This design was run with modified .lib files in place of the original ASAP7 PDK's. Gate delays, capacitances and power were changed (see the excerpt below), so these are not the results of the original ASAP7. The PDK's .lef, .gds and wire RC files are unchanged.

File: src/rtl/mips_mc_controller.sv
// Multicycle control FSM for a MIPS register/ALU/PC datapath with handshaked shared memories
// and an access watchdog. Define MIPS_ILLEGAL_TRAP_EN to halt (sticky illegal) on unsupported instructions.
module mips_mc_controller #(
   parameter int WAIT_MAX = 16,
   parameter int CNT_W    = 32
) (
   input  logic             clk,
   input  logic             reset,
   input  logic [31:0]      instr,
   input  logic             zero,
   input  logic             imem_ready,
   input  logic             dmem_ready,
   output logic             imem_req,
   output logic             dmem_req,
   output logic             dmem_we,
   output logic             ir_en,
   output logic             pc_en,
   output logic             regdst,
   output logic             alusrc,
   output logic             memtoreg,
   output logic             regwrite,
   output logic             pcsrc,
   output logic             jump,
   output logic [3:0]       alucontrol,
   output logic             mem_err,
   output logic             illegal,
   output logic [CNT_W-1:0] retired
);
   localparam int              WD_W    = $clog2(WAIT_MAX + 1);
   localparam logic [WD_W-1:0] WD_LAST = WD_W'(WAIT_MAX - 1);

   typedef enum logic [2:0] {S_FETCH, S_DECODE, S_EXEC, S_MEM, S_WB, S_HALT} state_t;
   typedef enum logic [3:0] {C_ADD, C_SUB, C_AND, C_OR, C_SLT, C_ADDI, C_LW, C_SW, C_BEQ, C_J, C_ILL} cls_t;

   state_t          state;
   cls_t            cls;
   logic [5:0]      op_q, funct_q;
   logic [WD_W-1:0] wait_cnt;
   logic            trap_q;
   logic            is_rtype, alu_imm;
   logic            unused_instr_bits;

   assign unused_instr_bits = ^instr[25:6];

   function automatic logic [3:0] alu_code(input cls_t c);
      case (c)
         C_SUB, C_BEQ:              alu_code = 4'b0110;
         C_AND:                     alu_code = 4'b0000;
         C_OR:                      alu_code = 4'b0001;
         C_SLT:                     alu_code = 4'b0111;
         C_ADD, C_ADDI, C_LW, C_SW: alu_code = 4'b0010;
         default:                   alu_code = 4'b0000;
      endcase
   endfunction

   // Classification works off the controller's own copy of opcode/funct taken at fetch.
   always_comb begin
      cls = C_ILL;
      case (op_q)
         6'b000000:
            case (funct_q)
               6'b100000: cls = C_ADD;
               6'b100010: cls = C_SUB;
               6'b100100: cls = C_AND;
               6'b100101: cls = C_OR;
               6'b101010: cls = C_SLT;
               default:   cls = C_ILL;
            endcase
         6'b001000: cls = C_ADDI;
         6'b100011: cls = C_LW;
         6'b101011: cls = C_SW;
         6'b000100: cls = C_BEQ;
         6'b000010: cls = C_J;
         default:   cls = C_ILL;
      endcase
   end

   assign is_rtype = (cls == C_ADD) || (cls == C_SUB) || (cls == C_AND) || (cls == C_OR) || (cls == C_SLT);
   assign alu_imm  = (cls == C_ADDI) || (cls == C_LW) || (cls == C_SW);

   // NOTE: every output gets a default before the case so no path leaves one unassigned (no latches).
   always_comb begin
      imem_req   = 1'b0;
      dmem_req   = 1'b0;
      dmem_we    = 1'b0;
      ir_en      = 1'b0;
      pc_en      = 1'b0;
      regdst     = 1'b0;
      alusrc     = 1'b0;
      memtoreg   = 1'b0;
      regwrite   = 1'b0;
      pcsrc      = 1'b0;
      jump       = 1'b0;
      alucontrol = 4'b0000;
      illegal    = trap_q;
      case (state)
         S_FETCH: begin
            // The state register sits in FETCH during reset; the request must still stay low.
            imem_req = reset;
            ir_en    = reset & imem_ready;
         end
         S_DECODE: begin
            if (cls == C_ILL) begin
               illegal = 1'b1;
`ifndef MIPS_ILLEGAL_TRAP_EN
               pc_en   = 1'b1;
`endif
            end
         end
         S_EXEC: begin
            alucontrol = alu_code(cls);
            alusrc     = alu_imm;
            if (cls == C_BEQ) begin
               pcsrc = zero;
               pc_en = 1'b1;
            end
            if (cls == C_J) begin
               jump  = 1'b1;
               pc_en = 1'b1;
            end
         end
         S_MEM: begin
            alucontrol = alu_code(cls);
            alusrc     = alu_imm;
            dmem_req   = 1'b1;
            dmem_we    = (cls == C_SW);
            pc_en      = (cls == C_SW) & dmem_ready;
         end
         S_WB: begin
            alucontrol = alu_code(cls);
            alusrc     = alu_imm;
            regwrite   = 1'b1;
            regdst     = is_rtype;
            memtoreg   = (cls == C_LW);
            pc_en      = 1'b1;
         end
         default: ;
      endcase
   end

   // NOTE: sequential state uses non-blocking assignments so every register samples pre-edge values.
   always_ff @(posedge clk or negedge reset) begin
      if (!reset) begin
         state    <= S_FETCH;
         op_q     <= '0;
         funct_q  <= '0;
         wait_cnt <= '0;
         mem_err  <= 1'b0;
         trap_q   <= 1'b0;
         retired  <= '0;
      end else begin
         if (pc_en) retired <= retired + CNT_W'(1);
         case (state)
            S_FETCH: begin
               if (imem_ready) begin
                  op_q    <= instr[31:26];
                  funct_q <= instr[5:0];
                  state   <= S_DECODE;
               end else if (wait_cnt == WD_LAST) begin
                  mem_err <= 1'b1;
                  state   <= S_HALT;
               end
               wait_cnt <= (imem_ready || wait_cnt == WD_LAST) ? '0 : wait_cnt + WD_W'(1);
            end
            S_DECODE: begin
               if (cls == C_ILL) begin
`ifdef MIPS_ILLEGAL_TRAP_EN
                  trap_q <= 1'b1;
                  state  <= S_HALT;
`else
                  state  <= S_FETCH;
`endif
               end else begin
                  state <= S_EXEC;
               end
            end
            S_EXEC: begin
               case (cls)
                  C_BEQ, C_J: state <= S_FETCH;
                  C_LW, C_SW: state <= S_MEM;
                  default:    state <= S_WB;
               endcase
            end
            S_MEM: begin
               // Ready arriving in the expiry cycle is still an acknowledge.
               if (dmem_ready) begin
                  state <= (cls == C_SW) ? S_FETCH : S_WB;
               end else if (wait_cnt == WD_LAST) begin
                  mem_err <= 1'b1;
                  state   <= S_HALT;
               end
               wait_cnt <= (dmem_ready || wait_cnt == WD_LAST) ? '0 : wait_cnt + WD_W'(1);
            end
            S_WB:    state <= S_FETCH;
            default: state <= S_HALT;
         endcase
      end
   end

endmodule

File: config.mk
export PLATFORM = asap7
export DESIGN_NAME = mips_mc_controller
export DESIGN_NICKNAME = d
export VERILOG_FILES = /design/src/rtl/mips_mc_controller.sv
export SDC_FILE = /design/constraint.sdc
export NUM_CORES = 1
export LEC_CHECK = 0
export BUFFER_PORTS_ARGS = -buffer_cell BUFx4_ASAP7_75t_R
export CAP_MARGIN = 20
export CORE_MARGIN = 1.5
export CORE_UTILIZATION = 45
export CORNER = TC
export CTS_CLUSTER_SIZE = 10
export DETAILED_ROUTE_END_ITERATION = 6
export PLACE_DENSITY = 0.69
export SETUP_SLACK_MARGIN = 40.0
export SLEW_MARGIN = 0
export SYNTH_ARGS = -nofsm -noshare
export SYNTH_HDL_FRONTEND = slang
export SYNTH_SLANG_ARGS = --single-unit
export TC_NLDM_LIB_FILES = /design/modified/asap7sc7p5t_AO_RVT_TT_nldm_211120.lib /design/modified/asap7sc7p5t_INVBUF_RVT_TT_nldm_220122.lib /design/modified/asap7sc7p5t_OA_RVT_TT_nldm_211120.lib /design/modified/asap7sc7p5t_SIMPLE_RVT_TT_nldm_211120.lib /design/modified/asap7sc7p5t_SEQ_RVT_TT_nldm_220123.lib
File: constraint.sdc
# times in ps, capacitances in fF
create_clock -name clk -period 590 [get_ports clk]
set_input_delay 88.5 -clock clk [delete_from_list [all_inputs] [get_ports clk]]
set_output_delay 88.5 -clock clk [all_outputs]
set_load 3 [all_outputs]
File: asap7_excerpts/config.mk
# From asap7/config.mk (excerpt)
# The design's config.mk overrides what is set with ?=.
export DONT_USE_CELLS          = *x1p*_ASAP7* *xp*_ASAP7*
export DONT_USE_CELLS          += SDF* ICG*
export MIN_ROUTING_LAYER       ?= M2
export MIN_CLK_ROUTING_LAYER   ?= M4
export MAX_ROUTING_LAYER       ?= M7
File: asap7_excerpts/tech.lef
# From asap7/lef/asap7_tech_1x_201209.lef (excerpt)
LAYER M1
  TYPE ROUTING ;
  DIRECTION VERTICAL ;
  PITCH 0.036 ;
  WIDTH 0.018 ;
END M1
LAYER M2
  TYPE ROUTING ;
  DIRECTION HORIZONTAL ;
  WIDTH 0.018 ;
  PITCH 0.045 0.036 ;
END M2
LAYER M3
  TYPE ROUTING ;
  DIRECTION VERTICAL ;
  PITCH 0.036 ;
  WIDTH 0.018 ;
END M3
LAYER M4
  TYPE ROUTING ;
  DIRECTION HORIZONTAL ;
  PITCH 0.048 ;
  WIDTH 0.024 ;
END M4
LAYER M5
  TYPE ROUTING ;
  DIRECTION VERTICAL ;
  PITCH 0.048 ;
  WIDTH 0.024 ;
END M5
LAYER M6
  TYPE ROUTING ;
  DIRECTION HORIZONTAL ;
  PITCH 0.064 ;
  WIDTH 0.032 ;
END M6
LAYER M7
  TYPE ROUTING ;
  DIRECTION VERTICAL ;
  PITCH 0.064 ;
  WIDTH 0.032 ;
  TYPE ROUTING ;
  DIRECTION VERTICAL ;
END M7
# From asap7/lef/asap7sc7p5t_28_R_1x_220121a.lef (excerpt)
SITE asap7sc7p5t
  CLASS CORE ;
  SIZE 0.054 BY 0.270 ;
END asap7sc7p5t
File: asap7_excerpts/setRC.tcl
# From asap7/setRC.tcl (excerpt)
# kohm/um and fF/um, for estimates until the routed wires are extracted.
set_layer_rc -layer M2 -resistance 4.62311E-02 -capacitance 1.84542E-01
set_layer_rc -layer M3 -resistance 3.63251E-02 -capacitance 1.53955E-01
set_layer_rc -layer M4 -resistance 2.03083E-02 -capacitance 1.89434E-01
set_layer_rc -layer M5 -resistance 1.93005E-02 -capacitance 1.71593E-01
set_layer_rc -layer M6 -resistance 1.18619E-02 -capacitance 1.76146E-01
set_layer_rc -layer M7 -resistance 1.25311E-02 -capacitance 1.47030E-01
set_wire_rc -signal -resistance 3.23151E-02 -capacitance 1.73323E-01
set_wire_rc -clock -resistance 5.13971E-02 -capacitance 1.44549E-01
File: asap7_excerpts/modified/cells.lib
/* modified .lib: these are not the original PDK's values */
/* Excerpt of the modified library that the flow read. Cells: for some kinds of gate, the type with
   the most instances after synthesis of run 1. It also covers part of the worst setup path after
   layout of run 1. Some of that path's arcs have their delay table, with only the index points near
   the path's slews and loads. Of an arc's conditions, only those that set its delay on the path are
   kept. The other tables are samples, cut to their first index points. Units and nominal
   conditions, the same in each file, are given once. Other cells, attributes and tables are
   omitted. */
/* /design/modified/asap7sc7p5t_AO_RVT_TT_nldm_211120.lib (modified) */
library (asap7sc7p5t_AO_RVT_TT_nldm_211120) {
  delay_model : table_lookup;
  capacitive_load_unit (1,ff);
  leakage_power_unit : "1pW";
  time_unit : "1ps";
  voltage_unit : "1V";
  nom_voltage : 0.7;
  lu_table_template (delay_template_7x7_x1) {
    variable_1 : input_net_transition;
    variable_2 : total_output_net_capacitance;
  }
  cell (AO21x1_ASAP7_75t_R) {
    area : 0.08748;
    leakage_power () {
      value : 76.4398;
    }
    pin (Y) {
      direction : output;
      function : "(A1 * A2) + (B)";
      max_capacitance : 46.08;
      timing () {
        related_pin : "B";
        timing_sense : positive_unate;
        timing_type : combinational;
        when : "(!A1 * A2)";
        cell_rise (delay_template_7x7_x1) {
          index_1 ("10, 20, 40");
          index_2 ("0.72, 1.44");
          values ( \
            "14.894, 17.8611", \
            "17.7437, 20.7198", \
            "21.7244, 24.7477" \
          );
        }
      }
    }
    pin (A1) {
      direction : input;
      capacitance : 0.550465;
    }
    pin (A2) {
      direction : input;
      capacitance : 0.56432;
    }
    pin (B) {
      direction : input;
      capacitance : 0.56503;
    }
  }
}
/* /design/modified/asap7sc7p5t_INVBUF_RVT_TT_nldm_220122.lib (modified) */
library (asap7sc7p5t_INVBUF_RVT_TT_nldm_211120) {
  lu_table_template (delay_template_7x7_x1) {
    variable_1 : input_net_transition;
    variable_2 : total_output_net_capacitance;
  }
  power_lut_template (power_template_7x7_x1) {
    variable_1 : input_transition_time;
    variable_2 : total_output_net_capacitance;
  }
  cell (BUFx2_ASAP7_75t_R) {
    area : 0.0729;
    leakage_power () {
      value : 110.505;
    }
    pin (Y) {
      direction : output;
      function : "A";
      max_capacitance : 92.16;
    }
    pin (A) {
      direction : input;
      capacitance : 0.55565;
    }
  }
  cell (BUFx3_ASAP7_75t_R) {
    area : 0.08748;
    pin (Y) {
      direction : output;
      function : "A";
      max_capacitance : 92.16;
      timing () {
        related_pin : "A";
        timing_sense : positive_unate;
        timing_type : combinational;
        cell_rise (delay_template_7x7_x1) {
          index_1 ("40, 80");
          index_2 ("2.88, 5.76");
          values ( \
            "32.56, 37.5022", \
            "40.8994, 45.8874" \
          );
        }
      }
    }
    pin (A) {
      direction : input;
      capacitance : 0.654774;
    }
  }
  cell (INVx1_ASAP7_75t_R) {
    area : 0.04374;
    leakage_power () {
      value : 54.2283;
    }
    pin (Y) {
      direction : output;
      function : "!A";
      max_capacitance : 46.08;
      timing () {
        related_pin : "A";
        timing_sense : negative_unate;
        timing_type : combinational;
        cell_rise (delay_template_7x7_x1) {
          index_1 ("5, 10, 20");
          index_2 ("0.72, 1.44, 2.88");
          values ( \
            "5.24943, 7.47935, 11.8374", \
            "6.61151, 8.82808, 13.1578", \
            "8.81083, 11.6041, 16.0851" \
          );
        }
      }
      internal_power () {
        related_pin : "A";
        rise_power (power_template_7x7_x1) {
          index_1 ("5, 10");
          index_2 ("0.72, 1.44, 2.88");
          values ( \
            "0.172638, 0.177155, 0.180207", \
            "0.165057, 0.169318, 0.170623" \
          );
        }
      }
    }
    pin (A) {
      direction : input;
      capacitance : 0.762511;
    }
  }
}
/* /design/modified/asap7sc7p5t_OA_RVT_TT_nldm_211120.lib (modified) */
library (asap7sc7p5t_OA_RVT_TT_nldm_211120) {
  lu_table_template (delay_template_7x7_x1) {
    variable_1 : input_net_transition;
    variable_2 : total_output_net_capacitance;
  }
  cell (OAI21x1_ASAP7_75t_R) {
    area : 0.11664;
    leakage_power () {
      value : 95.2578;
    }
    pin (Y) {
      direction : output;
      function : "(!A1 * !A2) + (!B)";
      max_capacitance : 46.08;
      timing () {
        related_pin : "A1";
        timing_sense : negative_unate;
        timing_type : combinational;
        cell_rise (delay_template_7x7_x1) {
          index_1 ("5, 10, 20");
          index_2 ("0.72, 1.44");
          values ( \
            "8.47191, 10.8087", \
            "9.71585, 12.0761", \
            "12.2961, 14.7789" \
          );
        }
      }
    }
    pin (A1) {
      direction : input;
      capacitance : 1.26814;
    }
    pin (A2) {
      direction : input;
      capacitance : 1.08585;
    }
    pin (B) {
      direction : input;
      capacitance : 1.42579;
    }
  }
}
/* /design/modified/asap7sc7p5t_SIMPLE_RVT_TT_nldm_211120.lib (modified) */
library (asap7sc7p5t_SIMPLE_RVT_TT_nldm_211120) {
  lu_table_template (delay_template_7x7_x1) {
    variable_1 : input_net_transition;
    variable_2 : total_output_net_capacitance;
  }
  power_lut_template (power_template_7x7_x1) {
    variable_1 : input_transition_time;
    variable_2 : total_output_net_capacitance;
  }
  cell (AND2x2_ASAP7_75t_R) {
    area : 0.08748;
    leakage_power () {
      value : 121.327;
    }
    pin (Y) {
      direction : output;
      function : "(A * B)";
      max_capacitance : 92.16;
      timing () {
        related_pin : "B";
        timing_sense : positive_unate;
        timing_type : combinational;
        cell_rise (delay_template_7x7_x1) {
          index_1 ("10, 20");
          index_2 ("1.44, 2.88");
          values ( \
            "23.567, 27.6051", \
            "26.9809, 30.9892" \
          );
        }
      }
    }
    pin (A) {
      direction : input;
      capacitance : 0.579991;
    }
    pin (B) {
      direction : input;
      capacitance : 0.631586;
    }
  }
  cell (MAJx2_ASAP7_75t_R) {
    area : 0.13122;
    leakage_power () {
      value : 184.843;
    }
    pin (Y) {
      direction : output;
      function : "(A * B) + (A * C) + (B * C)";
      max_capacitance : 92.16;
      timing () {
        related_pin : "A";
        timing_sense : positive_unate;
        timing_type : combinational;
        cell_rise (delay_template_7x7_x1) {
          index_1 ("5, 10");
          index_2 ("1.44, 2.88");
          values ( \
            "25.0775, 29.5274", \
            "26.7845, 31.2256" \
          );
        }
      }
    }
    pin (A) {
      direction : input;
      capacitance : 0.60957;
    }
    pin (B) {
      direction : input;
      capacitance : 1.15026;
    }
    pin (C) {
      direction : input;
      capacitance : 0.97819;
    }
  }
  cell (NAND2x1_ASAP7_75t_R) {
    area : 0.08748;
    leakage_power () {
      value : 99.4467;
    }
    pin (Y) {
      direction : output;
      function : "(!A) + (!B)";
      max_capacitance : 46.08;
      timing () {
        related_pin : "A";
        timing_sense : negative_unate;
        timing_type : combinational;
        cell_rise (delay_template_7x7_x1) {
          index_1 ("5, 10, 20");
          index_2 ("0.72, 1.44");
          values ( \
            "11.5186, 14.8088", \
            "13.4227, 16.8209", \
            "17.4833, 20.8175" \
          );
        }
      }
    }
    pin (A) {
      direction : input;
      capacitance : 1.11891;
    }
    pin (B) {
      direction : input;
      capacitance : 1.11907;
    }
  }
  cell (NOR2x1_ASAP7_75t_R) {
    area : 0.08748;
    leakage_power () {
      value : 45.9552;
    }
    pin (Y) {
      direction : output;
      function : "(!A * !B)";
      max_capacitance : 46.08;
      timing () {
        related_pin : "A";
        timing_sense : negative_unate;
        timing_type : combinational;
        cell_rise (delay_template_7x7_x1) {
          index_1 ("5, 10, 20");
          index_2 ("0.72, 1.44");
          values ( \
            "11.3953, 14.84", \
            "13.2414, 16.7134", \
            "16.1725, 20.0359" \
          );
        }
      }
    }
    pin (A) {
      direction : input;
      capacitance : 1.05143;
    }
    pin (B) {
      direction : input;
      capacitance : 1.06804;
    }
  }
  cell (OR2x2_ASAP7_75t_R) {
    area : 0.08748;
    pin (Y) {
      direction : output;
      function : "(A) + (B)";
      max_capacitance : 92.16;
      timing () {
        related_pin : "B";
        timing_sense : positive_unate;
        timing_type : combinational;
        cell_rise (delay_template_7x7_x1) {
          index_1 ("40, 80");
          index_2 ("1.44, 2.88");
          values ( \
            "32.2128, 36.0972", \
            "40.8347, 44.8677" \
          );
        }
      }
    }
    pin (A) {
      direction : input;
      capacitance : 0.60806;
    }
    pin (B) {
      direction : input;
      capacitance : 0.624917;
    }
  }
  cell (OR3x1_ASAP7_75t_R) {
    area : 0.08748;
    leakage_power () {
      value : 68.1627;
    }
    pin (Y) {
      direction : output;
      function : "(A) + (B) + (C)";
      max_capacitance : 46.08;
    }
    pin (A) {
      direction : input;
      capacitance : 0.709811;
    }
    pin (B) {
      direction : input;
      capacitance : 0.663674;
    }
    pin (C) {
      direction : input;
      capacitance : 0.664018;
    }
  }
  cell (TIEHIx1_ASAP7_75t_R) {
    area : 0.04374;
    leakage_power () {
      value : 0.920675;
    }
    pin (H) {
      direction : output;
      function : "1";
    }
  }
  cell (XNOR2x2_ASAP7_75t_R) {
    area : 0.16038;
    leakage_power () {
      value : 160.845;
    }
    pin (Y) {
      direction : output;
      function : "(A * B) + (!A * !B)";
      max_capacitance : 92.16;
      timing () {
        related_pin : "A";
        timing_sense : positive_unate;
        timing_type : combinational;
        when : "B";
        cell_rise (delay_template_7x7_x1) {
          index_1 ("5, 10");
          index_2 ("1.44, 2.88, 5.76");
          values ( \
            "25.6957, 30.0322, 37.4794", \
            "27.0505, 31.3865, 38.8352" \
          );
        }
      }
      internal_power () {
        related_pin : "B";
        when : "!A";
        rise_power (power_template_7x7_x1) {
          index_1 ("5, 10, 20");
          index_2 ("1.44, 2.88");
          values ( \
            "0.66598, 0.676639", \
            "0.660596, 0.670813", \
            "0.652667, 0.662884" \
          );
        }
      }
    }
    pin (A) {
      direction : input;
      capacitance : 0.865663;
    }
    pin (B) {
      direction : input;
      capacitance : 0.83691;
    }
  }
}
/* /design/modified/asap7sc7p5t_SEQ_RVT_TT_nldm_220123.lib (modified) */
library (asap7sc7p5t_SEQ_RVT_TT_nldm_220123) {
  lu_table_template (delay_template_7x7) {
    variable_1 : input_net_transition;
    variable_2 : total_output_net_capacitance;
  }
  power_lut_template (passive_power_template_7x1) {
    variable_1 : input_transition_time;
  }
  cell (DFFASRHQNx1_ASAP7_75t_R) {
    area : 0.37908;
    leakage_power () {
      value : 152.934;
    }
    pin (QN) {
      direction : output;
      function : "IQN";
      max_capacitance : 46.08;
      timing () {
        related_pin : "CLK";
        timing_sense : non_unate;
        timing_type : rising_edge;
        cell_rise (delay_template_7x7) {
          index_1 ("40, 80");
          index_2 ("2.88, 5.76, 11.52");
          values ( \
            "98.3684, 116.708, 148.265", \
            "108.642, 126.981, 158.561" \
          );
        }
      }
    }
    pin (CLK) {
      direction : input;
      capacitance : 0.499931;
      internal_power () {
        when : "(!D * !RESETN * !SETN * !QN)";
        rise_power (passive_power_template_7x1) {
          index_1 ("5, 10");
          values ( \
            "0.309736, 0.306365" \
          );
        }
      }
    }
    pin (D) {
      direction : input;
      capacitance : 0.606613;
    }
    pin (RESETN) {
      direction : input;
      capacitance : 0.798973;
    }
    pin (SETN) {
      direction : input;
      capacitance : 1.16581;
    }
    ff (IQN,IQNN) {
      clear : "!SETN";
      clocked_on : "CLK";
      next_state : "!D";
      preset : "!RESETN";
    }
  }
}
Results with the modified .lib:
Word level (Yosys, flattened, before mapping). Memories as Yosys holds them, arrays and structs flattened. Index checks and enable logic that the tools add are counted.

Multiplexer cells: 34. Divide/modulo/power cells: 0. $mul: 0. Reduce and logical (&&, ||, !) cells: 17. $add $sub $neg: 2. Magnitude comparators: 0. Equality and inequality tests: 27. Bitwise gates (word level): 2. Shift-type cells: 0.

Operators by type and width (count): 6-bit == test, second input constant (7); 32-bit by 1-bit adder with 32-bit output, second input constant (1); 4-bit one-hot mux with 6 select lines (1); 4-bit one-hot mux with 5 select lines (1); 1-bit two-way mux (19); 4-bit by 3-bit == test with 1-bit output, second input constant (4); 3-bit one-hot mux with 5 select lines (1); 4-bit == test, second input constant (3); 3-bit two-way mux (4); 4-bit one-hot mux with 3 select lines (1); 5-bit two-way mux (2); 5-bit one-hot mux with 2 select lines (1); 4-bit by 2-bit == test with 1-bit output, second input constant (2); 1-bit logical OR (8); 3-bit by 2-bit == test with 1-bit output, second input constant (2); 6-bit by 2-bit == test with 1-bit output, second input constant (1); 6-bit by 3-bit == test with 1-bit output, second input constant (1); 6-bit by 4-bit == test with 1-bit output, second input constant (1); 6-bit logical NOT (1); 3-bit one-hot mux with 2 select lines (1); 5-bit by 1-bit adder with 5-bit output, second input constant (1); 5-bit by 4-bit == test with 1-bit output, second input constant (1); 4-bit by 1-bit == test with 1-bit output, second input constant (1); 4-bit logical NOT (1); 13 further kinds (16).

Register bits after elaboration: 53. Memory bits (read-only): 144. Memories kept: 3. Latch bits: 0. Input port bits: 37. Output and inout bits: 49. Memory bits (writable): 0.

Memories: (name not given) (depth 16, bits a word 3, rd ports 1, clocked after Yosys merged registers in 0, wr ports 0, line 46) `case (c)`; (name not given) (depth 16, bits a word 3, rd ports 1, clocked after Yosys merged registers in 0, wr ports 0, line 46); (name not given) (depth 16, bits a word 3, rd ports 1, clocked after Yosys merged registers in 0, wr ports 0, line 46).

Depth between registers and ports, before layout. Gate-level depths: netlist of run 1.

Depth in word-level cells: 9. Mapped depth: 9. Gate-level depth less buffers: 8.

Worst setup path after synthesis of run 1. Ideal clock, no wire load.

Kind: flip-flop to flip-flop. From: register retired[2]. To: register retired[31]. Data arrival time: 460.4 ps. Data required time: 552.8 ps. Path slack: 92.4 ps. Cell stages (with the launch flop): 8. Path through: DFFASRHQNx1 OR3x1 OR4x2 OR4x2 OR3x2 OR4x2 OR5x1 XNOR2x1.

Cells in the longest elaborated chain, start to end: 1.

Ends and longest elaborated chain: start, declared (line 27) `output logic [CNT_W-1:0] retired`; start signal, assigned (line 152) `if (pc_en) retired <= retired + CNT_W'(1);`; 32-bit by 1-bit adder with 32-bit output (line 152).

Every way passes these cells. A chain may end at the register's enable or synchronous reset.

Worst setup path in the final report of run 1.
From: register op_q[1]. To: output port alucontrol[2].

Cells in the longest elaborated chain, start to end: 4. Elaborated cells on any way between the ends: 11.

Ends and longest elaborated chain: start, declared (line 37) `logic [5:0] op_q, funct_q;`; start signal, assigned (line 156) `op_q <= instr[31:26];`; 6-bit by 2-bit == test with 1-bit output, or another cell as far along (line 59) `case (op_q)`; 4-bit one-hot mux with 6 select lines * (line 59); memory 16 x 3 bit; 4-bit one-hot mux with 3 select lines * (line 96) `case (state)`; end, declared (line 24) `output logic [3:0] alucontrol,`.

Every way passes the cells marked *; elsewhere a longest branch is shown, timed or not.

Cells and area after synthesis of run 1, for the excerpt's cell types.
Instances and area: INVx1 (count 54, area of all instances 2.362 sq um); DFFASRHQNx1 (count 53, area of all instances 20.091 sq um); OR3x1 (count 23, area of all instances 2.012 sq um); XNOR2x2 (count 22, area of all instances 3.528 sq um); AO21x1 (count 20, area of all instances 1.750 sq um); NOR2x1 (count 17, area of all instances 1.487 sq um); AND2x2 (count 16, area of all instances 1.400 sq um); BUFx2 (count 15, area of all instances 1.094 sq um); NAND2x1 (count 10, area of all instances 0.875 sq um); OAI21x1 (count 9, area of all instances 1.050 sq um); OR2x2 (count 5, area of all instances 0.437 sq um); MAJx2 (count 1, area of all instances 0.131 sq um); TIEHIx1 (count 1, area of all instances 0.044 sq um); types not in the excerpt (19) (count 72, area of all instances 8.209 sq um); total (count 318, area of all instances 44.469 sq um).

Slew, load and delay along the final worst setup path of run 1. With extracted wires. A load is pins plus wire; the timer also models wire resistance, so a delay can differ from the table's value at that load.

Kind: flip-flop to output port. Launch clock arrival: 74.2 ps.

Arc by arc: DFFASRHQNx1 (pins CLK -> QN, edges rise -> rise, wire delay to the input 0.0 ps, slew at the input 67.1 ps, load capacitance 4.15 fF, cell delay 113.3 ps); BUFx3 (pins A -> Y, edges rise -> rise, wire delay to the input 0.3 ps, slew at the input 66.9 ps, load capacitance 4.27 fF, cell delay 40.4 ps); AND4x1 (pins B -> Y, edges rise -> rise, wire delay to the input 0.4 ps, slew at the input 21.5 ps, load capacitance 3.99 fF, cell delay 53.0 ps); AND5x1 (pins C -> Y, edges rise -> rise, wire delay to the input 0.2 ps, slew at the input 48.8 ps, load capacitance 3.10 fF, cell delay 62.7 ps); OR2x2 (pins B -> Y, edges rise -> rise, wire delay to the input 0.4 ps, slew at the input 42.3 ps, load capacitance 0.72 fF, cell delay 30.8 ps); AO21x1 (pins B -> Y, edges rise -> rise, wire delay to the input 0.1 ps, slew at the input 10.1 ps, load capacitance 0.72 fF, cell delay 14.9 ps); AND2x2 (pins B -> Y, edges rise -> rise, wire delay to the input 0.1 ps, slew at the input 11.1 ps, load capacitance 0.70 fF, cell delay 21.8 ps); BUFx4 (pins A -> Y, edges rise -> rise, wire delay to the input 0.1 ps, slew at the input 10.0 ps, load capacitance 3.24 fF, cell delay 29.9 ps).

Data arrival time: 443.1 ps. Data required time: 501.5 ps. Path slack: 58.4 ps.

Results with the modified .lib:
==> qor.txt, run 1 <==
Run status: finished clean
Port Buffers: 64
Worst EP required: 501 ps
Skew-Pair Late Insertion Delay: 76 ps
Count leader, synth: INVx1
Total GRT Usage: 6.083%
Commonest cells post-synth: 54 x INVx1, 53 x DFFASRHQNx1, 23 x OR3x1, 22 x XNOR2x2, 20 x AO21x1
Top fanout value on the critical path: 5
Mapped Cells: 318
Gr ovfl total: 0
Final setup fails: 0
R2r startpoint: retired[2]
Area of the mapped netlist: 44.47 sq um
RePlAce Congestion: 0.5206
Final Skew: 10.10 ps
Slew HR: 49.85%
Seq/Total Area, Yosys: 45.18%
Num rows: 36
# IOs: 86
Area Overhead vs Synth: 27.11%
Unrepaired setup endpoints after global routing: false
# DRC: 0
Die Y: 12.94 um
Crit path kind: reg2out
Reg2reg end: retired[28]
Final nets: 477
Worst Max-Slew Pin Slew: 160.5 ps
Register area: 20.09 sq um
Arr. time, crit path: 443 ps
H-tree levels: 2
Via count: 3,191
Max Cap Viol: 0
Worst Reg-to-Reg Cells: 7
CP startpoint kind: flop
Count of pins over their slew limit: 0
Ys async rst share: 100.0%
Seq cells post-synth: 53
Multi-input gate area: 21.05 sq um
Syn avg cell area: 0.1398 sq um
CTS tree: built
Initial core utilization: 46.30%
DP HPWL: 615.6 um
Max IR drop VDD: 2.830 mV
Setup TNS Final: 0 ps
Tmin final: 531.6 ps
CTS Sinks: 53
R2R Setup Slk: 59 ps
Count of different cell masters after synthesis: 32
Core footprint: 96.05 sq um
CTS Root Cell: BUFx2
Worst Setup End Kind: output port
Placed Area: 54.37 sq um
Ranking of synthesized cells by area: DFFASRHQNx1 45%, XNOR2x2 7.9%, INVx1 5.3%
DIE AREA: 167.4 sq um
Fmax: 1881 MHz
Router iterations before antenna repair: 3
Period utilization: 90.09%
Largest net degree at the start of global routing: 56
First-pass GRT wire length: 1365 um
Longest Clk Path Bufs: 2
Post-synth top area cell: DFFASRHQNx1
Diode count: 0
Post-route ant nets: 0
WL final: 860 um
Die extent in x: 12.94 um
Hold Path Class: in2async
Pwr dens: 10,300 mW/mm^2
Initial DRC count: 76
CTS Buf Count: 5
Synthesis Warnings: 1
Post-synth top area share: 45.18%
Layout cell share with drive strength beyond 1: 35.37%
Top_reg_cell synth: DFFASRHQNx1
Final-report hold violation count: 0
Worst-path clk slew: 67 ps
WL per Instance: 1.676 um
Filler cells: 548
Leakage dissipation: 33.25 nW
Vias in the first global route: 2,994
Via/cell ratio: 6.220
Design Area, Final: 56.53 sq um
## power breakdown
| part | internal [W] | switching [W] | leakage, nW |
|---|---|---|---|
| Clock | 0.0000161 | 0.0000413 | 0.680 |
| Sequential | 0.000159 | 0.0000383 | 5.16 |
| Combinational | 0.000178 | 0.000150 | 27.4 |
## per-stage QoR
stage	utilization [%]	total power, W	instances	hold slack (ps)	worst slack, ps
2_1_floorplan	-	0.0004547	370	60.99	92.38
3_3_place_gp	56.60	0.0004988	492	73.97	74.75
3_5_place_dp	56.60	0.0005014	492	74.12	70.67
4_1_cts	58.62	0.0005769	512	21.17	49.05
5_1_grt	58.85	0.0006038	513	18.27	43.72
6_report	58.85	0.0005825	513	21.66	58.45
## per-layer routing
layer  up-vias  track usage [%]  routed length [um]
M7           -                0                   0
M2        1751            13.53                 320
M3         162            12.38                 437
M4          43            2.120                  74
M1        1235                -                   -
M5           0            1.690                  27
M6           0                0                   0
## state kept, by name, indices dropped and copies added (netlist names)
register	count
mem_err	1
funct_q	6
op_q	6
retired	32
state	3
wait_cnt	5
## kinds of logic after synthesis
kind of cell,after synthesis,share of synthesized area [%]
buffers and inverters,69,7.770
other,2,0.1967
XOR/XNOR,29,10.59
adder cells (fa/ha/maj),1,0.2951
AO/OA/AOI/OAI,48,11.48
AND/OR/NAND/NOR,116,24.49
flip-flops,53,45.18
## area by class of cell
class | instances | area share [%]
clock inverters | 3 | 0.9286
repair buffers | 77 | 13.57
clock buffers | 5 | 0.6448
well taps | 72 | 3.714
multi-input cells | 195 | 37.25
flip-flops and latches | 53 | 35.54
inverters | 54 | 4.178
tie cells | 54 | 4.178
## placed cells by master (no fill, tap or decap), drive strengths merged, types with 7 or more instances in the layout
cell type   n
BUF        82
INV        56
DFFASRHQN  53
TIEHI      53
XNOR2      26
OR3        24
AO21       20
NOR2       17
AND3       16
AND2       16
OR4        13
NAND2      10
OAI21       9
OR5         8
OA21        7
## how the worst max path moves through the flow
stage,start,to,cells past startpoint
6_report,op_q[1],alucontrol[2],7
5_1_grt,op_q[5],alucontrol[2],7
4_1_cts,op_q[1],pc_en,7
3_5_place_dp,retired[2],retired[31],7
3_3_place_gp,retired[2],retired[28],7
2_1_floorplan,retired[2],retired[31],7
## worst max-delay path, cell delays in order (launching register included)
cell and delay (ps):
DFFASRHQNx1 113, BUFx3 40, AND4x1 53, AND5x1 63, OR2x2 31, AO21x1 15, AND2x2 22, BUFx4 30
## timing repair
item                                    4_1_cts  5_1_grt
setup buffers                                12        0
endpoints found under the setup margin        3        1
resized for setup                             0        0
gates cloned                                  0        1
hold buffers                                  0        0
Note: power is estimated with default switching activity, not from simulation.
==> run 2, diff against run 1 <==
==> constraint.sdc (replaced) <==
# times in ps, capacitances in fF
create_clock -name clk -period 550 [get_ports clk]
set_input_delay 82.5 -clock clk [delete_from_list [all_inputs] [get_ports clk]]
set_output_delay 82.5 -clock clk [all_outputs]
set_load 3 [all_outputs]
Results with the modified .lib:
==> qor.txt, run 2 (synthesis results as in run 1) <==
Pint: 0.0003895 W (+10%)
CTS Buf Count: 5 (unchanged)
Core footprint: 96.05 sq um (unchanged)
Final-report hold violation count: 0 (unchanged)
Via/cell ratio: 6.281 (+0.98%)
Skew-Pair Late Insertion Delay: 76 ps (about the same)
Largest Register: retired
Die Y: 12.94 um (unchanged)
P_sw: 0.0002523 W (+10%)
Post-route ant nets: 0 (unchanged)
Via count: 3,285 (+2.9%)
Num rows: 36 (unchanged)
Hold_ws: 10.52 ps (-11.14 ps)
Initial DRC count: 55 (-28%)
Crit path kind: reg2out
CTS Sinks: 53 (unchanged)
Post-place setup slack: 50.29 ps (-20.37 ps)
Post-route setup slack: 55.84 ps (-2.606 ps)
Top fanout value on the critical path: 4 (-1)
Top flop regs: retired (32), funct_q (6), op_q (6)
First-pass GRT wire length: 1433 um (+5.0%)
Worst Max-Slew Pin Slew: 132.3 ps (-28.12 ps)
RePlAce Congestion: 0.5227 (+0.40%)
CTS tree: built
Seq pwr share: 32.4% (-1.5 points)
CP startpoint kind: flop
Worst EP required: 468 ps (-34 ps)
Final nets: 487 (+2.1%)
Fmax: 2024 MHz
Pwr dens: 11,110 mW/mm^2 (+7.8%)
# DRC: 0 (unchanged)
Run status: finished clean
DIE AREA: 167.4 sq um (unchanged)
CTS Root Cell: BUFx2
Longest Clk Path Bufs: 2 (unchanged)
Count of pins over their slew limit: 0 (unchanged)
H-tree levels: 2 (unchanged)
Clock Power Share: 9.7% (about the same)
Hold Path Class: in2async
Vias in the first global route: 3,004 (+0.33%)
Port Buffers: 64 (unchanged)
Arr. time, crit path: 412 ps (-31 ps)
Comb pwr share: 57.9% (+1.7 points)
Initial core utilization: 46.30% (unchanged)
Total GRT Usage: 6.500% (+0.42 points)
Worst-path clk slew: 68 ps (about the same)
Net Sw Frac: 39.32% (about the same)
Worst Setup End Kind: output port
Diode count: 0 (unchanged)
Tmin final: 494.2 ps
Largest net degree at the start of global routing: 36 (-36%)
# IOs: 86 (unchanged)
DP HPWL: 636.3 um (+3.4%)
Leading cell type in the layout, fill and taps excluded: BUFx4
Commonest cells after routing, fill and taps aside: 63 x BUFx4, 54 x INVx1, 53 x DFFASRHQNx1, 53 x TIEHIx1, 23 x OR3x1
Unrepaired setup endpoints after global routing: true
Setup TNS Final: 0 ps (unchanged)
Layout cell share with drive strength beyond 1: 37.69% (+2.3 points)
Max IR drop VDD: 3.206 mV (+13%)
Slew HR: 58.64% (+8.8 points)
Max Cap Viol: 0 (unchanged)
Flip-flop count of the largest register after layout: 32 (unchanged)
Area Overhead vs Synth: 29.97%
Leakage dissipation: 34.70 nW (+4.4%)
Gr ovfl total: 0 (unchanged)
Router iterations before antenna repair: 3 (unchanged)
WL final: 883 um (+2.7%)
Final Skew: 11.24 ps (+1.136 ps)
WL per Instance: 1.688 um (+0.71%)
Period utilization: 89.85%
Final setup fails: 0 (unchanged)
Die extent in x: 12.94 um (unchanged)
-- run 2: critical path, stage by stage (launching register included) --
cell	delay, ps
DFFASRHQNx1	96
AND3x2	43
AND4x2	51
AND5x2	53
OR2x2	27
AO21x1	15
AND2x2	22
BUFx4	30
-- run 2: through the flow --
step | cell area [sq um] | power [W] | util [%] | std cells
3_5_place_dp | 54.81 | 0.0005444 | 57.06 | 497
4_1_cts | 56.96 | 0.0006336 | 59.30 | 518
3_3_place_gp | 54.81 | 0.0005408 | 57.06 | 497
2_1_floorplan | 46.74 | 0.0004878 | - | 370
6_report | 57.80 | 0.0006419 | 60.17 | 523
5_1_grt | 57.80 | 0.0006652 | 60.17 | 523
-- run 2: path summary, 6_finish.rpt --
| kind | start | to | slack, ps | cells after the start |
|---|---|---|---|---|
| setup / recovery | op_q[4] | alucontrol[2] | 56 | 7 |
| hold / removal | reset | retired[2] | 11 | 2 |
| max in group asynchronous | reset | retired[16] | 413 | 3 |
| min in group clk | instr[30] | op_q[4] | 17 | 2 |
| hold reg to reg | mem_err | mem_err | 70 | 1 |
| setup reg to reg | retired[2] | retired[28] | 58 | 7 |
-- run 2: metal layers --
layer	routed length, um	track usage, %
M7	0	0
M6	0	0
M5	34	1.690
M4	76	2.192
M3	429	13.11
M2	343	14.78
-- run 2: repair_timing --
| item | CTS | global route |
|---|---|---|
| pin swaps | 1 | 5 |
| setup buffers | 11 | 5 |
| hold buffers | 1 | 0 |
| resized for setup | 1 | 5 |
| gates cloned | 1 | 0 |
| endpoints found under the setup margin | 7 | 8 |
| hold endpoints to repair | 18 | 0 |
-- run 2: area by class of cell --
cell class              count  area [sq um]
fillers                   561         38.26
repair buffers             87         8.602
flip-flops and latches     53         20.09
multi-input cells         195         21.39
well taps                  72         2.100
inverters                  54         2.362
tie cells                  54         2.362
clock buffers               5        0.3645
clock inverters             3        0.5249
-- run 2: power groups by stage --
stage | registers, W | clock network (W) | logic (W)
finish | 0.000208 | 0.0000623 | 0.000372
global route | 0.000211 | 0.0000662 | 0.000388
CTS | 0.000208 | 0.0000631 | 0.000363
detailed placement | 0.000221 | 0 | 0.000324
global placement | 0.000220 | 0 | 0.000321
floorplan | 0.000204 | 0 | 0.000284
==> run 3, diff against run 2 <==
--- a/config.mk
+++ b/config.mk
@@ -5,6 +5,7 @@
 export SDC_FILE = /design/constraint.sdc
 export NUM_CORES = 1
 export LEC_CHECK = 0
+export ABC_AREA = 1
 export BUFFER_PORTS_ARGS = -buffer_cell BUFx4_ASAP7_75t_R
 export CAP_MARGIN = 20
 export CORE_MARGIN = 1.5
@@ -12,7 +13,7 @@
 export CORNER = TC
 export CTS_CLUSTER_SIZE = 10
 export DETAILED_ROUTE_END_ITERATION = 6
-export PLACE_DENSITY = 0.69
+export PLACE_DENSITY = 0.68
 export SETUP_SLACK_MARGIN = 40.0
 export SLEW_MARGIN = 0
 export SYNTH_ARGS = -nofsm -noshare
Results with the modified .lib:
==> qor.txt, run 3 <==
Run status: finished clean
Final nets: 616 (+26%)
Via/cell ratio: 5.967 (-5.0%)
Initial DRC count: 91 (+65%)
Post-route ant nets: 0 (unchanged)
CTS Root Cell: BUFx4
Count of pins over their slew limit: 0 (unchanged)
Die extent in x: 14.04 um (+8.5%)
Leading cell type in the layout, fill and taps excluded: INVx1
Leakage dissipation: 45.47 nW (+31%)
Final-report hold violation count: 0 (unchanged)
DP HPWL: 834.4 um (+31%)
WL final: 1048 um (+19%)
Hold_ws: 4.760 ps (-5.759 ps)
Synthesis Warnings: 1 (unchanged)
Mapped Cells: 431 (+36%)
Post-place setup slack: 77.01 ps (+26.71 ps)
WL per Instance: 1.588 um (-6.0%)
Largest Register: retired
Seq/Total Area, Yosys: 36.62% (-8.6 points)
# DRC: 0 (unchanged)
H-tree levels: 2 (unchanged)
Worst Reg-to-Reg Cells: 14 (+7)
Total GRT Usage: 6.485% (-0.014 points)
Die Y: 14.04 um (+8.5%)
Inst Count DP: 621 (+25%)
Vias in the first global route: 3,676 (+22%)
Tmin final: 498.6 ps (+4.492 ps)
Skew-Pair Late Insertion Delay: 71 ps (-5 ps)
CTS Buf Count: 5 (unchanged)
First-pass GRT wire length: 1686 um (+18%)
Num rows: 40 (+11%)
Top fanout value on the critical path: 5 (+1)
Final Skew: 5.437 ps (-5.803 ps)
Placed Area: 65.49 sq um (+19%)
Max Cap Viol: 0 (unchanged)
Filler cells: 654 (+17%)
CP startpoint kind: flop
Pwr dens: 9427 mW/mm^2 (-15%)
CTS tree: built
Flip-flop count of the largest register after layout: 32 (unchanged)
Post-synth top area cell: DFFASRHQNx1
Arr. time, crit path: 416 ps (+4 ps)
Worst Setup End Kind: output port
Diode count: 0 (unchanged)
Count of different cell masters after synthesis: 34 (+6.3%)
Top_reg_cell synth: DFFASRHQNx1
CTS Sinks: 53 (unchanged)
Crit path kind: reg2out
Cts hold-fix bufs: 0 (-1)
Register area: 20.09 sq um (unchanged)
Seq cells post-synth: 53 (unchanged)
Initial core utilization: 46.12% (-0.18 points)
Port Buffers: 64 (unchanged)
Commonest cells post-synth: 78 x INVx1, 53 x DFFASRHQNx1, 51 x NAND2x1, 44 x NOR2x1, 42 x OAI21x1
Gr ovfl total: 0 (unchanged)
Ys async rst share: 100.0% (unchanged)
Max IR drop VDD: 4.918 mV (+53%)
Fmax: 2005 MHz (-0.90%)
Layout cell share with drive strength beyond 1: 31.03% (-6.7 points)
Area of the mapped netlist: 54.87 sq um (+23%)
Top flop regs: retired (32), funct_q (6), op_q (6)
Core footprint: 119.0 sq um (+24%)
Fin cells: 660 (+26%)
Worst-path clk slew: 35 ps (-33 ps)
Setup TNS Final: 0 ps (unchanged)
Commonest cells after routing, fill and taps aside: 75 x INVx1, 64 x BUFx4, 53 x DFFASRHQNx1, 53 x TIEHIx1, 49 x NAND2x1
DIE AREA: 197.2 sq um (+18%)
Unrepaired setup endpoints after global routing: true
Syn avg cell area: 0.1273 sq um (-9.0%)
Count leader, synth: INVx1
Post-route setup slack: 51.35 ps (-4.492 ps)
Largest net degree at the start of global routing: 35 (-2.8%)
Worst EP required: 468 ps (about the same)
Slew HR: 57.69% (-0.95 points)
Multi-input gate area: 30.76 sq um (+44%)
Period utilization: 90.66% (+0.82 points)
Longest Clk Path Bufs: 2 (unchanged)
Worst Max-Slew Pin Slew: 135.4 ps (+3.048 ps)
Via count: 3,938 (+20%)
Ranking of synthesized cells by area: DFFASRHQNx1 37%, OAI21x1 8.9%, XOR2x2 8.8%
Router iterations before antenna repair: 3 (unchanged)
Area Overhead vs Synth: 27.45%
# IOs: 86 (unchanged)
Post-synth top area share: 36.62% (-8.6 points)
RePlAce Congestion: 0.5089 (-2.6%)
Design Area, Final: 69.93 sq um (+21%)
Hold Path Class: in2async
Final setup fails: 0 (unchanged)
[run 3: path summary, 6_finish.rpt]
check	from	endpoint	slack [ps]
worst max-delay path	op_q[1]	illegal	51
max in group asynchronous	reset	retired[18]	421
worst max register to register	op_q[1]	retired[0]	95
min in group clk	instr[26]	op_q[0]	31
worst min-delay path	reset	retired[26]	5
worst min register to register	retired[29]	retired[29]	67
[run 3: routing by layer]
layer	part of all wire (%)	up-vias	track usage [%]	wire length [um]
M7	0	-	0	0
M4	10	34	2.826	109
M3	48	172	13.01	505
M2	38	2139	14.20	402
M1	-	1593	-	-
M6	0	0	0	0
M5	2.9	0	1.626	30
[run 3: kinds of logic (layout without fill, tap and decap cells)]
logic type             after synthesis  count (layout)  share of synthesized area (%)
AND/OR/NAND/NOR                    171             171                          29.18
buffers and inverters               92             189                          8.477
AO/OA/AOI/OAI                       83              83                          16.80
flip-flops                          53              53                          36.62
XOR/XNOR                            30              30                          8.770
other                                2              54                         0.1594
[run 3: stage by stage]
step	total power (W)	util [%]
finish	0.0006592	58.77
global route	0.0006840	58.77
CTS	0.0006312	57.17
detailed placement	0.0005312	55.05
global placement	0.0005272	55.05
floorplan	0.0004806	-
[run 3: report_power, final]
part	internal, W	switching [W]
clock	0.0000241	0.0000373
combinational	0.000200	0.000241
sequential	0.000133	0.0000234
[run 3: area by class of cell]
type / instances / area share (%)
Clock buffer: 6 / 0.8340
Clock inverter: 2 / 0.1668
Inverter: 79 / 5.067
Multi-Input combinational cell: 284 / 43.99
Sequential cell: 53 / 28.73
Tap cell: 80 / 3.336
Tie cell: 54 / 3.378
Timing Repair Buffer: 102 / 14.49
[run 3: critical path: stages (launching register included)]
cell and delay, ps:
DFFASRHQNx1 100, BUFx3 38, BUFx6f 22, INVx2 9, NAND3x2 14, INVx1 10
OAI21x1 13, AOI22x1 23, OAI21x1 22, NAND3x1 34, NOR2x1 28, BUFx4f 30
[run 3: what timing repair did]
item                                    4_1_cts  5_1_grt
gates resized for setup                       3       21
pin swaps                                     4       19
endpoints found under the hold margin         0        0
setup buffers                                18       13
endpoints found under the setup margin        7        6
